===== config.mk =====
export PLATFORM = ihp-sg13g2
export DESIGN_NAME = sqrt_iter_core_flat
export DESIGN_NICKNAME = d
export VERILOG_FILES = /design/src/rtl/sqrt_iter_core_if.sv /design/src/rtl/sqrt_iter_core.sv /design/src/flat_wrapper.sv
export SDC_FILE = /design/constraint.sdc
export NUM_CORES = 1
export LEC_CHECK = 0
export BUFFER_PORTS_ARGS = -buffer_cell sg13g2_buf_2
export CAP_MARGIN = 20
export CELL_PAD_IN_SITES_DETAIL_PLACEMENT = 0
export CELL_PAD_IN_SITES_GLOBAL_PLACEMENT = 1
export CORE_UTILIZATION = 30
export CTS_CLUSTER_DIAMETER = 120
export DETAILED_ROUTE_END_ITERATION = 12
export HOLD_SLACK_MARGIN = 0.12
export PLACE_DENSITY = 0.54
export SYNTH_ARGS = -nofsm -noshare
export SYNTH_HDL_FRONTEND = slang
export SYNTH_SLANG_ARGS = --single-unit

===== constraint.sdc =====
create_clock -name clk -period 2.2 [get_ports clk]
set_clock_uncertainty 0.1 [all_clocks]
set_input_delay 0.33 -clock clk [delete_from_list [all_inputs] [get_ports clk]]
set_output_delay 0.33 -clock clk [all_outputs]
set_load 0.005 [all_outputs]

===== src/rtl/sqrt_iter_core_if.sv =====
// sqrt_iter_core_if: start/done handshake bundle between the CPU-side register
// wrapper (master) and the square-root core (slave).
//   init      master -> slave  start request
//   radicand  master -> slave  WIDTH-bit operand
//   result    slave -> master  WIDTH/2-bit floor(sqrt(radicand))
//   busy      slave -> master  operation in progress
//   done      slave -> master  one-cycle completion pulse
//   rem       slave -> master  WIDTH/2+1-bit remainder (only with SQRT_REM_EN)
// Optional feature macro: SQRT_REM_EN.
interface sqrt_iter_core_if #(
    parameter int unsigned WIDTH = 32
);
    localparam int unsigned N = WIDTH / 2;

    logic             init;
    logic [WIDTH-1:0] radicand;
    logic [N-1:0]     result;
    logic             busy;
    logic             done;
`ifdef SQRT_REM_EN
    logic [N:0]       rem;

    modport master (output init, output radicand,
                    input result, input busy, input done, input rem);
    modport slave  (input init, input radicand,
                    output result, output busy, output done, output rem);
`else
    modport master (output init, output radicand,
                    input result, input busy, input done);
    modport slave  (input init, input radicand,
                    output result, output busy, output done);
`endif
endinterface


===== src/rtl/sqrt_iter_core.sv =====
// sqrt_iter_core: iterative integer square root, floor(sqrt(radicand)), using the
// restoring two-bits-per-step method (one result bit per SHIFT/SUB pair).
// Fixed latency: done is seen 2N+2 cycles after the accepting edge, N = WIDTH/2.
// Ports:
//   clk  single clock, rising edge
//   rst  synchronous active-high reset, wins over init
//   bus  sqrt_iter_core_if slave modport (init, radicand, result, busy, done[, rem])
// Optional feature macro: SQRT_REM_EN adds the registered remainder output bus.rem.
module sqrt_iter_core #(
    parameter int unsigned WIDTH = 32
) (
    input logic            clk,
    input logic            rst,
    sqrt_iter_core_if.slave bus
);
    localparam int unsigned N  = WIDTH / 2;
    localparam int unsigned CW = (N > 1) ? $clog2(N) : 1;

    typedef enum logic [2:0] {
        StIdle  = 3'd0,
        StLoad  = 3'd1,
        StShift = 3'd2,
        StSub   = 3'd3,
        StEnd   = 3'd4
    } state_e;

    state_e           state_q, state_d;
    logic [WIDTH-1:0] acc_q;
    logic [N+1:0]     rem_w_q;
    logic [N+1:0]     trial_q;
    logic [N-1:0]     root_q;
    logic [CW-1:0]    count_q;
    logic [N-1:0]     result_q;
`ifdef SQRT_REM_EN
    logic [N:0]       rem_q;
`endif

    logic             ge;
    logic [N+1:0]     rem_sub;
    logic [N-1:0]     root_next;

    assign ge        = (rem_w_q >= trial_q);
    assign rem_sub   = rem_w_q - trial_q;
    assign root_next = {root_q[N-2:0], ge};

    // State register
    always_ff @(posedge clk) begin
        if (rst) begin
            state_q <= StIdle;
        end else begin
            state_q <= state_d;
        end
    end

    // Next-state logic; unused encodings fall back to idle
    always_comb begin
        state_d = state_q;
        case (state_q)
            StIdle:  if (bus.init) state_d = StLoad;
            StLoad:  state_d = StShift;
            StShift: state_d = StSub;
            StSub:   state_d = (count_q == '0) ? StEnd : StShift;
            StEnd:   state_d = StIdle;
            default: state_d = StIdle;
        endcase
    end

    // Outputs decoded from state only
    always_comb begin
        bus.busy = 1'b0;
        bus.done = 1'b0;
        case (state_q)
            StLoad, StShift, StSub: bus.busy = 1'b1;
            StEnd: begin
                bus.busy = 1'b1;
                bus.done = 1'b1;
            end
            default: ;
        endcase
    end

    assign bus.result = result_q;
`ifdef SQRT_REM_EN
    assign bus.rem = rem_q;
`endif

    // Datapath
    always_ff @(posedge clk) begin
        if (rst) begin
            acc_q    <= '0;
            rem_w_q  <= '0;
            trial_q  <= '0;
            root_q   <= '0;
            count_q  <= '0;
            result_q <= '0;
`ifdef SQRT_REM_EN
            rem_q    <= '0;
`endif
        end else begin
            case (state_q)
                StIdle: begin
                    if (bus.init) acc_q <= bus.radicand;
                end
                StLoad: begin
                    root_q  <= '0;
                    rem_w_q <= '0;
                    count_q <= CW'(N - 1);
                end
                StShift: begin
                    // Partial remainder is below 2^N here, so the top two bits drop safely
                    rem_w_q <= {rem_w_q[N-1:0], acc_q[WIDTH-1 -: 2]};
                    acc_q   <= {acc_q[WIDTH-3:0], 2'b00};
                    trial_q <= {root_q, 2'b01};
                end
                StSub: begin
                    if (ge) rem_w_q <= rem_sub;
                    root_q <= root_next;
                    if (count_q == '0) begin
                        // Final bit: publish so result is valid alongside done
                        result_q <= root_next;
`ifdef SQRT_REM_EN
                        rem_q    <= ge ? rem_sub[N:0] : rem_w_q[N:0];
`endif
                    end else begin
                        count_q <= count_q - CW'(1);
                    end
                end
                default: ;
            endcase
        end
    end
endmodule


===== src/flat_wrapper.sv =====
// flat-port wrapper written by rule: the top's interface ports become plain ports
module sqrt_iter_core_flat 
#(
    parameter int unsigned WIDTH = 32
)
  (clk, rst, bus_init, bus_radicand, bus_result, bus_busy, bus_done);
  sqrt_iter_core_if #(.WIDTH(WIDTH)) bus_i ();
  input logic clk;
  input logic rst;
  input wire logic [$bits(bus_i.init)-1:0] bus_init;
  input wire logic [$bits(bus_i.radicand)-1:0] bus_radicand;
  output wire logic [$bits(bus_i.result)-1:0] bus_result;
  output wire logic [$bits(bus_i.busy)-1:0] bus_busy;
  output wire logic [$bits(bus_i.done)-1:0] bus_done;
  assign bus_i.init = bus_init;
  assign bus_i.radicand = bus_radicand;
  assign bus_result = bus_i.result;
  assign bus_busy = bus_i.busy;
  assign bus_done = bus_i.done;
  sqrt_iter_core #(.WIDTH(WIDTH)) u_core (.clk(clk), .rst(rst), .bus(bus_i));
endmodule

# Yosys cells after proc, flatten, opt, wreduce, memory -nomap -nowiden
# Cells that the tools add are included.
# classes
n_mux	12
add_sub_neg	2
n_eq_ne	7
magnitude_cmp	1
n_reduce_logical	10
# ops
cell	count
one-hot mux 32 bit (2 select lines)	1
one-hot mux 18 bit (3 select lines)	1
two-way mux 32 bit	1
one-hot mux 16 bit (2 select lines)	1
greater-or-equal comparator 18 bit	1
two-way mux 18 bit	1
subtractor 18 bit	1
one-hot mux 3 bit (4 select lines)	1
one-hot mux 4 bit (2 select lines)	1
AND reduction 2 bit	4
== test 3 x 2 -> 1 bit, second input constant	2
two-way mux 3 bit	2
zero test 4 bit	1
two-way mux 4 bit	1
!= test 2 bit, second input constant	2
nonzero test 2 bit	2
OR reduction 4 bit	1
subtractor 4 x 1 -> 4 bit, second input constant	1
== test 3 x 1 -> 1 bit, second input constant	1
== test 3 bit, second input constant	1
zero test 3 bit	1
nonzero test 3 bit	1
two-way mux 1 bit	2
!= test 2 x 1 -> 1 bit, second input constant	1
# word_totals
word_cells	39
ff_bits	106
in_bits	35

# Longest topological paths before layout
# Gate-level depths: netlist of the first run.
# depth
depth_word	3
ltp_mapped	14

# Worst setup path after synthesis of the first run
# Ideal clock, no wire load.
# synth_timing
path_type	reg-to-reg
from	register u_core.rem_w_q[4]
to	register u_core.rem_w_q[8]
slack_ps	240
required_time_ps	1971
arrival_time_ps	1731
path_stages_with_launch	14
setup_ps	129
synth_period_minus_slack_ps	1960
path_cell_list	dfrbpq_1 > xor2_1 > nor4_2 > o21ai_1 > buf_4 > a221oi_1 > nor3_2 > nor4_1 > or4_1 > a221oi_1 > or3_2 > buf_8 > a221oi_1 > nor3_2
# synth_via
elab_chain_len	3
word_cells_on_any_way	6
classes_between	1 x add/sub; 1 x order compare; 1 x eq/ne; 2 x mux; 1 x reduce/logical
# synth_lines
element	line_no	rtl
start: declaration	sqrt_iter_core.sv:29	logic [N+1:0] rem_w_q;
start signal: assignment	sqrt_iter_core.sv:111	rem_w_q <= {rem_w_q[N-1:0], acc_q[WIDTH-1 -: 2]};
start signal: assignment	sqrt_iter_core.sv:116	if (ge) rem_w_q <= rem_sub;
subtractor 18 bit or greater-or-equal comparator 18 bit (tied branches)	sqrt_iter_core.sv:43, sqrt_iter_core.sv:42	
two-way mux 18 bit or != test 2 x 1 -> 1 bit (tied branches)	n/a	
one-hot mux 18 bit (3 select lines) or AND reduction 2 bit (tied branches)	n/a	
# Parallel ways exist; a longest one is shown, timed or not. The select of a mux whose other input is x is not followed.
# A chain may end at the register's enable or synchronous reset.

# Final worst setup path of the first run
# layout_timing
from	register u_core.trial_q[0]
to	register u_core.rem_w_q[15]
# layout_via
elab_chain_len	3
word_cells_on_any_way	6
classes_between	1 x add/sub; 1 x order compare; 1 x eq/ne; 2 x mux; 1 x reduce/logical
# layout_lines
element	line_no	rtl
start: declaration	sqrt_iter_core.sv:30	logic [N+1:0] trial_q;
start signal: assignment	sqrt_iter_core.sv:113	trial_q <= {root_q, 2'b01};
subtractor 18 bit or greater-or-equal comparator 18 bit (tied branches)	sqrt_iter_core.sv:43, sqrt_iter_core.sv:42	
two-way mux 18 bit or != test 2 x 1 -> 1 bit (tied branches)	n/a	
one-hot mux 18 bit (3 select lines) or AND reduction 2 bit (tied branches)	n/a	
# Parallel ways exist; a longest one is shown, timed or not. The select of a mux whose other input is x is not followed.

==> flow_summary.yaml, run 1 <==
floorplanning:
  core_area_um2: 35100
  tap_cells: 0
  die_area_um2: 50600
  std_cell_rows: 49
  io_pins: 53
  start_util_pct: 30.8
  die_w_um: 225
  die_y_um: 225
place:
  port_buffers: 52
  gp_congestion: 0.508
  hpwl_mm: 17.0
  dp_cells: 911
  pre_cts_slack_ns: -0.0169
sta:
  maxSlewHeadroom_pct: 87.6
  drv_fanout: 1
  final_max_slew_viol_count: 0
  max_freq_mhz: 474
  finalSetupViolCount: 0
  fin_ws_ns: 0.0919
  fin_crit_sh_pct: 95.8
  hold_violations: 0
  period_needed_ns: 2.11
  whs_ns: 0.157
  rsz0062_at_grt: "true"
  tightest_slew_ns: 0.311
worst_setup_path:
  crit_fanout: 7
  worstPathRequired_ns: 2.28
  crit_start: "u_core.trial_q[0]"
  timing.reg2reg.setup_slack_ns: 0.09
  crit_chain: "nor2b_2 > a22oi_1 > o21ai_1 > buf_2 > buf_1 > a22oi_1 > nor3_2 > nor4_2 > or4_1 > a221oi_1 > or3_2 > buf_8 > a221oi_1 > nor3_2"
  cpMaxStageDelayCell: "or4_1"
  critPathCaptureType: "register"
  reg2reg_from: "u_core.trial_q[0]"
  cp-start-kind: "register"
  crit_arrival_ns: 2.18
  crit_end: "u_core.rem_w_q[15]"
  slowest_delay_ns: 0.22
  reg2reg_depth: 14
  rr_endpoint: "u_core.rem_w_q[15]"
  path_class: "register to register"
routing:
  vias_per_cell: 5.51
  antenna_left: 0
  drc: 0
  wl_metal2_mm: 11.3
  dr.first_iter.drc_count: 202
  metal3_length_mm: 10.1
  wl_metal4_um: 145
  drtPass1Iterations: 4
  dr_total_vias: 5259
  wl_per_cell_um: 22.6
  wirelength_mm: 21.6
clock_network:
  clock-sinks: 106
  cts_inserted_buffers: 17
  clockBufferDepth: 2
  cts_tree: "built"
  htreeDepth: 4
  cts_root_buffer: "buf_8"
  clk_latency_ns: 0.30
  clk_pin_slew_ns: 0.03
power:
  vdd_ir_drop_max_uv: 6210
  p_leak_nw: 1410
  total_power_mw: 5.03
  power_density_nw_per_um2: 379
synthesis:
  yosysSeqAreaShare_pct: 47.9
  synth_most_common_cell: "dfrbpq_1"
  ys_top_cells_by_count: "dfrbpq_1 (106), nand2_1 (103), a21oi_1 (91)"
  ys.flop_type: "dfrbpq_1"
  ys_types: 37
  synth.avg_cell_area_um2: 15.0
  yosysTopAreaCellShare_pct: 47.9
  syn_inst: 720
  synthesis.area_um2: 10800
  ys_warn_count: 1
  ys_seq_elements: 106
  ys_top_cells_by_area: "dfrbpq_1 (48%), a21oi_1 (7.6%), nand2_1 (6.9%)"
  synth_top_area_cell: "dfrbpq_1"
layout:
  nets: 985
  layout-drive-gt1-share_pct: 12.6
  syn_to_final_growth_pct: 22.5
  n_antenna_cell: 0
  fin_cells: 954
  final_core_util_pct: 37.8
grt:
  grt_first_pass_wirelength_mm: 34.0
  grt_usage_pct: 5.77
  antenna_found_initial: 0
  grt_pass1_vias: 5394
  grt_max_degree: 17
  overflow: 0
min_path:
  hold_path.class: "input pin to register"
run_status:
  outcome: "finished, violations left"
  violations: "max-fanout violations"
job:
  drv_cap: 0
state kept, by name, indices dropped and copies added, names as in the netlist:
name	cells
u_core.acc_q	32
u_core.state_q	3
u_core.bus.result	16
u_core.count_q	4
u_core.root_q	16
u_core.rem_w_q	18
u_core.trial_q	17
repair_timing:
item	CTS	global route
pin swaps	1	15
endpoints found under the setup margin	4	19
setup buffers	0	19
endpoints found under the hold margin	2	0
hold buffers	1	0
gates resized for setup	1	17
where the power goes:
group / total [mW] / switching (mW) / internal (mW)
Sequential: 2.77 / 0.0422 / 2.73
Combinational: 0.583 / 0.346 / 0.236
Clock: 1.68 / 0.580 / 1.10
Total: 5.03 / 0.968 / 4.06
final cells by class:
| type | count | area [um2] |
|---|---|---|
| clock buffers | 17 | 749 |
| clock inverters | 6 | 32.7 |
| fillers | 2313 | 21800 |
| inverters | 77 | 421 |
| multi-input cells | 483 | 4780 |
| flip-flops and latches | 106 | 5210 |
| tie cells | 106 | 769 |
| repair buffers | 159 | 1310 |
kinds of logic after synthesis:
kind of cell | synth area share [%]
AOI/OAI and AO/OA | 17.7
xor gates and xnor gates | 3.35
buffers and inverters | 8.23
DFF | 47.9
muxes | 1.01
other | 0.0670
and+or+nand+nor | 21.7
metrics by stage:
step                      instance area [um2]  TNS [ns]
final                                   13300         0
after global routing                    13300    -0.185
after CTS                               13100         0
after detailed placement                12300   -0.0588
after global placement                  12300         0
after floorplan                         11600         0
critical path, delay by kind of cell, from the launching register on:
family,cells,cell delay [ns]
simple gates,6,0.88
flops,1,0.19
compound gates,5,0.52
buf+inv,3,0.29
how the worst min path moves through the flow:
stage / depth (start not counted) / slack, ns / startpoint / end
after floorplan: 2 / 0.17 / u_core.root_q[15] / u_core.root_q[15]
after global placement: 2 / 0.18 / u_core.root_q[15] / u_core.trial_q[17]
after detailed placement: 2 / 0.18 / u_core.root_q[15] / u_core.trial_q[17]
after CTS: 5 / 0.13 / bus_radicand[0] / u_core.acc_q[0]
after global routing: 5 / 0.14 / bus_radicand[1] / u_core.acc_q[1]
final: 5 / 0.16 / bus_radicand[1] / u_core.acc_q[1]
cells in the final DEF (no fill, tap or decap), types with 26 or more instances in the layout:
cell type	count
dfrbpq_1	97
nand2_1	103
buf_2	59
a221oi_1	48
nor2_1	62
buf_1	96
tiehi	106
a21oi_1	90
inv_1	82
o21ai_1	26
layer usage:
| layer | vias up | share of wire (%) | track usage (%) |
|---|---|---|---|
| Metal5 | - | 0.0093 | 0 |
| Metal4 | 2 | 0.67 | 0 |
| Metal3 | 38 | 47 | 9.72 |
| Metal2 | 2352 | 53 | 13.7 |
| Metal1 | 2867 | - | - |
Note: power is estimated with default switching activity, not from simulation.
==> run 2, diff against run 1 <==
==> constraint.sdc (replaced) <==
create_clock -name clk -period 2.1 [get_ports clk]
set_clock_uncertainty 0.1 [all_clocks]
set_input_delay 0.315 -clock clk [delete_from_list [all_inputs] [get_ports clk]]
set_output_delay 0.315 -clock clk [all_outputs]
set_load 0.005 [all_outputs]
==> flow_summary.yaml, run 2 (synthesized netlist as in run 1, its figures left out) <==
clock_network:
  clk_pin_slew_ns: 0.03
  cts_tree: "built"
  cts_root_buffer: "buf_8"
  cts_inserted_buffers: 17
  clock-sinks: 106
  clk_latency_ns: 0.30
  htreeDepth: 4
  clockBufferDepth: 2
place:
  dp_cells: 933
  gp_congestion: 0.494
  hpwl_mm: 17.3
  port_buffers: 52
  detailed_place.area_um2: 12400
sta:
  rsz0062_at_grt: "true"
  max_freq_mhz: 465
  maxSlewHeadroom_pct: 87.9
  drv_fanout: 1
  hold_violations: 0
  tightest_slew_ns: 0.303
  period_needed_ns: 2.15
  fin_tns_setup_ns: -0.304
  fin_ws_ns: -0.0483
  fin_crit_sh_pct: 102
  final_max_slew_viol_count: 0
  finalSetupViolCount: 17
layout:
  layout_commonest_cell: "buf_1"
  final_cell_mix: "buf_1 (117), tiehi (106), nand2_1 (103), dfrbpq_1 (103), a21oi_1 (90)"
  largest-register: "u_core.acc_q"
  largest_register_ffs: 32
  nets: 1007
  syn_to_final_growth_pct: 23.9
  fillerInstances: 2314
  largestRegisters: "u_core.acc_q x32, u_core.rem_w_q x18, u_core.trial_q x17"
  layout-drive-gt1-share_pct: 11.9
  n_antenna_cell: 0
  fin_cells: 976
  finish.instance_area_um2: 13400
floorplanning:
  start_util_pct: 30.8
  die_y_um: 225
  tap_cells: 0
  die_area_um2: 50600
  io_pins: 53
  core_area_um2: 35100
  die_w_um: 225
  std_cell_rows: 49
routing:
  drtPass1Iterations: 5
  wl_metal2_mm: 11.3
  vias_per_cell: 5.40
  metal3_length_mm: 10.2
  dr.first_iter.drc_count: 254
  antenna_left: 0
  wl_metal4_um: 444
  drc: 0
  wl_per_cell_um: 22.5
  dr_total_vias: 5267
  wirelength_mm: 21.9
worst_setup_path:
  cp-start-kind: "register"
  reg2reg_depth: 13
  worstPathRequired_ns: 2.17
  crit_arrival_ns: 2.22
  crit_fanout: 4
  cpMaxStageDelayCell: "or3_2"
  critPathCaptureType: "register"
  reg2reg_from: "u_core.trial_q[0]"
  rr_endpoint: "u_core.rem_w_q[4]"
  timing.reg2reg.setup_slack_ns: -0.05
  slowest_delay_ns: 0.21
  path_class: "register to register"
  crit_chain: "nor2b_2 > a22oi_1 > o21ai_1 > buf_1 > a22oi_1 > nor3_2 > nor4_2 > or4_1 > a221oi_1 > or3_2 > buf_2 > a221oi_1 > nor3_1"
min_path:
  hp-start: "bus_radicand[0]"
  hold_path.class: "input pin to register"
  whs_endpoint: "u_core.acc_q[0]"
  hold_path_depth: 5
grt:
  antenna_found_initial: 0
  grt_first_pass_wirelength_mm: 35.7
  grt_max_degree: 17
  use_metal4_pct: 0
  overflow: 0
  use_metal2_pct: 14.3
  grt_pass1_vias: 5649
  grt_usage_pct: 6.02
  use_metal3_pct: 10.2
  grt-busiest-layer: "Metal2"
power:
  total_power_mw: 5.28
  p_leak_nw: 1400
  vdd_ir_drop_max_uv: 17100
  power_density_nw_per_um2: 393
run_status:
  outcome: "finished, violations left"
  violations: "max-fanout violations, negative setup slack"
job:
  drv_cap: 0
run 2: changes by cell type in the layout (fill, tap and decap cells not counted), sizes merged:
cell,delta
dlygate4sd3,-1
buf,+23
run 2: critical path, delay by kind of cell, from the launching register on:
family | cells | cell delay, ns
AO/OA/AOI/OAI | 5 | 0.65
AND/OR/NAND/NOR | 6 | 0.86
flip-flops | 1 | 0.18
buffers and inverters | 2 | 0.23
run 2: report_power, final:
group | internal [mW] | switching (mW) | total, mW
combinational | 0.262 | 0.370 | 0.632
clock | 1.15 | 0.597 | 1.75
sequential | 2.86 | 0.0421 | 2.90
run 2: worst max-delay path by stage:
stage	start	endpoint	slack, ns	cells past startpoint
floorplan	u_core.rem_w_q[4]	u_core.rem_w_q[8]	0.14	13
global placement	u_core.rem_w_q[4]	u_core.rem_w_q[0]	-0.06	13
detailed placement	u_core.rem_w_q[5]	u_core.rem_w_q[0]	-0.08	12
CTS	u_core.trial_q[5]	u_core.rem_w_q[2]	-0.03	14
global route	u_core.rem_w_q[1]	u_core.rem_w_q[5]	-0.20	13
finish	u_core.trial_q[0]	u_core.rem_w_q[4]	-0.05	13
run 2: layout make-up:
class	instances	area [um2]	area share, %
repair buffers	181	1470	11.0
clock inverters	6	32.7	0.243
tie cells	106	769	5.73
flip-flops and latches	106	5200	38.7
clock buffers	17	749	5.58
multi-input cells	483	4780	35.6
inverters	77	421	3.14
run 2: repair_timing:
item                       4_1_cts  5_1_grt
setup endpoints to repair       18       20
setup buffers                   16        4
hold buffers                     0        0
resized for setup               13        1
pin swaps                       19        5
gates cloned                     0        0
run 2: routing by layer:
layer | part of all wire (%) | vias up
Metal5 | 0 | -
Metal2 | 51 | 2303
Metal4 | 2.0 | 0
Metal1 | - | 2909
Metal3 | 47 | 55
run 2: through the flow:
| step | hold slack (ns) | setup slack [ns] | utilization (%) |
|---|---|---|---|
| after CTS | 0.125 | -0.0278 | 38.1 |
| after floorplan | 0.173 | 0.140 | - |
| after global placement | 0.186 | -0.0570 | 35.4 |
| after global routing | 0.138 | -0.204 | 38.2 |
| after detailed placement | 0.188 | -0.0828 | 35.4 |
| final | 0.153 | -0.0483 | 38.2 |
==> run 3, diff against run 2 <==
--- a/config.mk
+++ b/config.mk
@@ -13,7 +13,9 @@
 export CTS_CLUSTER_DIAMETER = 120
 export DETAILED_ROUTE_END_ITERATION = 12
 export HOLD_SLACK_MARGIN = 0.12
-export PLACE_DENSITY = 0.54
+export PLACE_DENSITY_LB_ADDON = 0.05
+export SETUP_SLACK_MARGIN = 0.05
+export SLEW_MARGIN = 15
 export SYNTH_ARGS = -nofsm -noshare
 export SYNTH_HDL_FRONTEND = slang
 export SYNTH_SLANG_ARGS = --single-unit
==> flow_summary.yaml, run 3 (synthesized netlist as in run 1, its figures left out) <==
min_path:
  hold_path.class: "input pin to register"
  hp-start: "bus_radicand[2]"
worst_setup_path:
  crit_start: "u_core.rem_w_q[4]"
  crit_cells: 13
  crit_chain: "xor2_1 > nor4_2 > o21ai_1 > a221oi_1 > buf_2 > or4_1 > nand3b_1 > o21ai_1 > o21ai_1 > or3_2 > buf_2 > a221oi_1 > nor3_2"
  cpLargestDelayFamily: "compound AO/OA/AOI/OAI gates"
  slowest_delay_ns: 0.24
  reg2reg_depth: 13
  timing.reg2reg.setup_slack_ns: -0.06
  worstPathRequired_ns: 2.17
  crit_top_cell: "o21ai_1"
  path_class: "register to register"
  reg2reg_from: "u_core.rem_w_q[4]"
  cp-start-kind: "register"
  cpMaxStageDelayCell: "or3_2"
  rr_endpoint: "u_core.rem_w_q[16]"
  crit_arrival_ns: 2.23
  path_buf_inv: 2
  crit_fanout: 4
  crit_end: "u_core.rem_w_q[16]"
  critPathCaptureType: "register"
layout:
  largest-register: "u_core.acc_q"
  final_cell_mix: "buf_1 (110), tiehi (106), dfrbpq_1 (103), nand2_1 (102), a21oi_1 (90)"
  fillerInstances: 2289
  largestRegisters: "u_core.acc_q x32, u_core.rem_w_q x18, u_core.trial_q x17"
  final_core_util_pct: 38.3
  n_antenna_cell: 0
  finish.instance_area_um2: 13500
  nets: 1007
  layout-drive-gt1-share_pct: 12.4
  syn_to_final_growth_pct: 24.3
  layout_commonest_cell: "buf_1"
  largest_register_ffs: 32
routing:
  dr_total_vias: 5320
  drc: 0
  dr.first_iter.drc_count: 261
  wirelength_mm: 22.3
  antenna_left: 0
  drtPass1Iterations: 4
  wl_per_cell_um: 22.8
  vias_per_cell: 5.45
clock_network:
  htreeDepth: 4
  clockBufferDepth: 2
  clk_latency_ns: 0.30
  clk_pin_slew_ns: 0.03
  cts_root_buffer: "buf_8"
  cts_tree: "built"
  cts_inserted_buffers: 17
  clock-sinks: 106
sta:
  rsz0062_at_grt: "true"
  final_max_slew_viol_count: 0
  hold_violations: 0
  fin_crit_sh_pct: 103
  finalSetupViolCount: 18
  fin_ws_ns: -0.0552
  drv_fanout: 1
  period_needed_ns: 2.16
  maxSlewHeadroom_pct: 87.9
  whs_ns: 0.163
  tightest_slew_ns: 0.304
  max_freq_mhz: 464
floorplanning:
  die_w_um: 225
  std_cell_rows: 49
  core_area_um2: 35100
  tap_cells: 0
  io_pins: 53
  start_util_pct: 30.8
  die_y_um: 225
  die_area_um2: 50600
run_status:
  outcome: "finished, violations left"
  violations: "max-fanout violations, negative setup slack"
grt:
  grt_first_pass_wirelength_mm: 36.2
  grt_pass1_vias: 5751
  antenna_found_initial: 0
  overflow: 0
  grt_usage_pct: 6.09
  grt_max_degree: 17
power:
  p_leak_nw: 1400
  vdd_ir_drop_max_uv: 8200
  power_density_nw_per_um2: 393
  total_power_mw: 5.29
place:
  detailed_place.area_um2: 12600
  port_buffers: 52
  hpwl_mm: 17.5
  gp_congestion: 0.477
job:
  drv_cap: 0
## run 3: changes by cell type in the layout (fill, tap and decap cells not counted), sizes merged
cell and change:
buf -2, dlygate4sd3 +2
## run 3: repair_timing
item                                   4_1_cts  5_1_grt
endpoints found under the hold margin        2        0
gates resized for setup                      9        3
hold buffers                                 2        0
setup endpoints to repair                   19       20
pin swaps                                    7        3
setup buffers                                3        2
## run 3: through the flow
step	std cells	worst slack (ns)	TNS, ns
after CTS	974	-0.0627	-0.835
after global placement	946	-0.0715	-0.621
after detailed placement	946	-0.0853	-0.955
after floorplan	825	0.140	0
final	976	-0.0552	-0.624
after global routing	976	-0.185	-3.18
## run 3: tightest hold or removal path, delay by kind of cell
kind | cells | cell delay [ns]
AO/OA/AOI/OAI | 2 | 0.11
AND/OR/NAND/NOR | 1 | 0.03
buffers and inverters | 2 | 0.09
## run 3: power breakdown
group          switching (mW)  total (mW)  internal, mW
combinational           0.370       0.633         0.263
sequential             0.0419        2.90          2.86
clock                   0.610        1.76          1.15
## run 3: worst min path at each step
stage	endpoint	slack, ns	depth (start not counted)
floorplan	u_core.root_q[15]	0.17	2
global placement	u_core.trial_q[17]	0.19	2
detailed placement	u_core.trial_q[17]	0.19	2
CTS	u_core.acc_q[2]	0.13	5
global route	u_core.acc_q[2]	0.15	5
finish	u_core.acc_q[2]	0.16	5
## run 3: metal layers
metal / GRT usage, % / routed length, um / up-vias
Metal4: 0 / 227 / 0
Metal1: - / - / 2920
Metal3: 10.2 / 10300 / 54
Metal2: 14.6 / 11700 / 2346
Metal5: 0 / 0 / -
## run 3: final cells by class
type                       count  area (um2)  share of cell area (%)
clock buffer                  17         749                    5.57
clock inverter                 6        32.7                   0.243
inverter                      77         421                    3.13
multi-input combinational    483        4780                    35.5
sequential                   106        5200                    38.6
tie                          106         769                    5.71
timing repair buffer         181        1520                    11.3
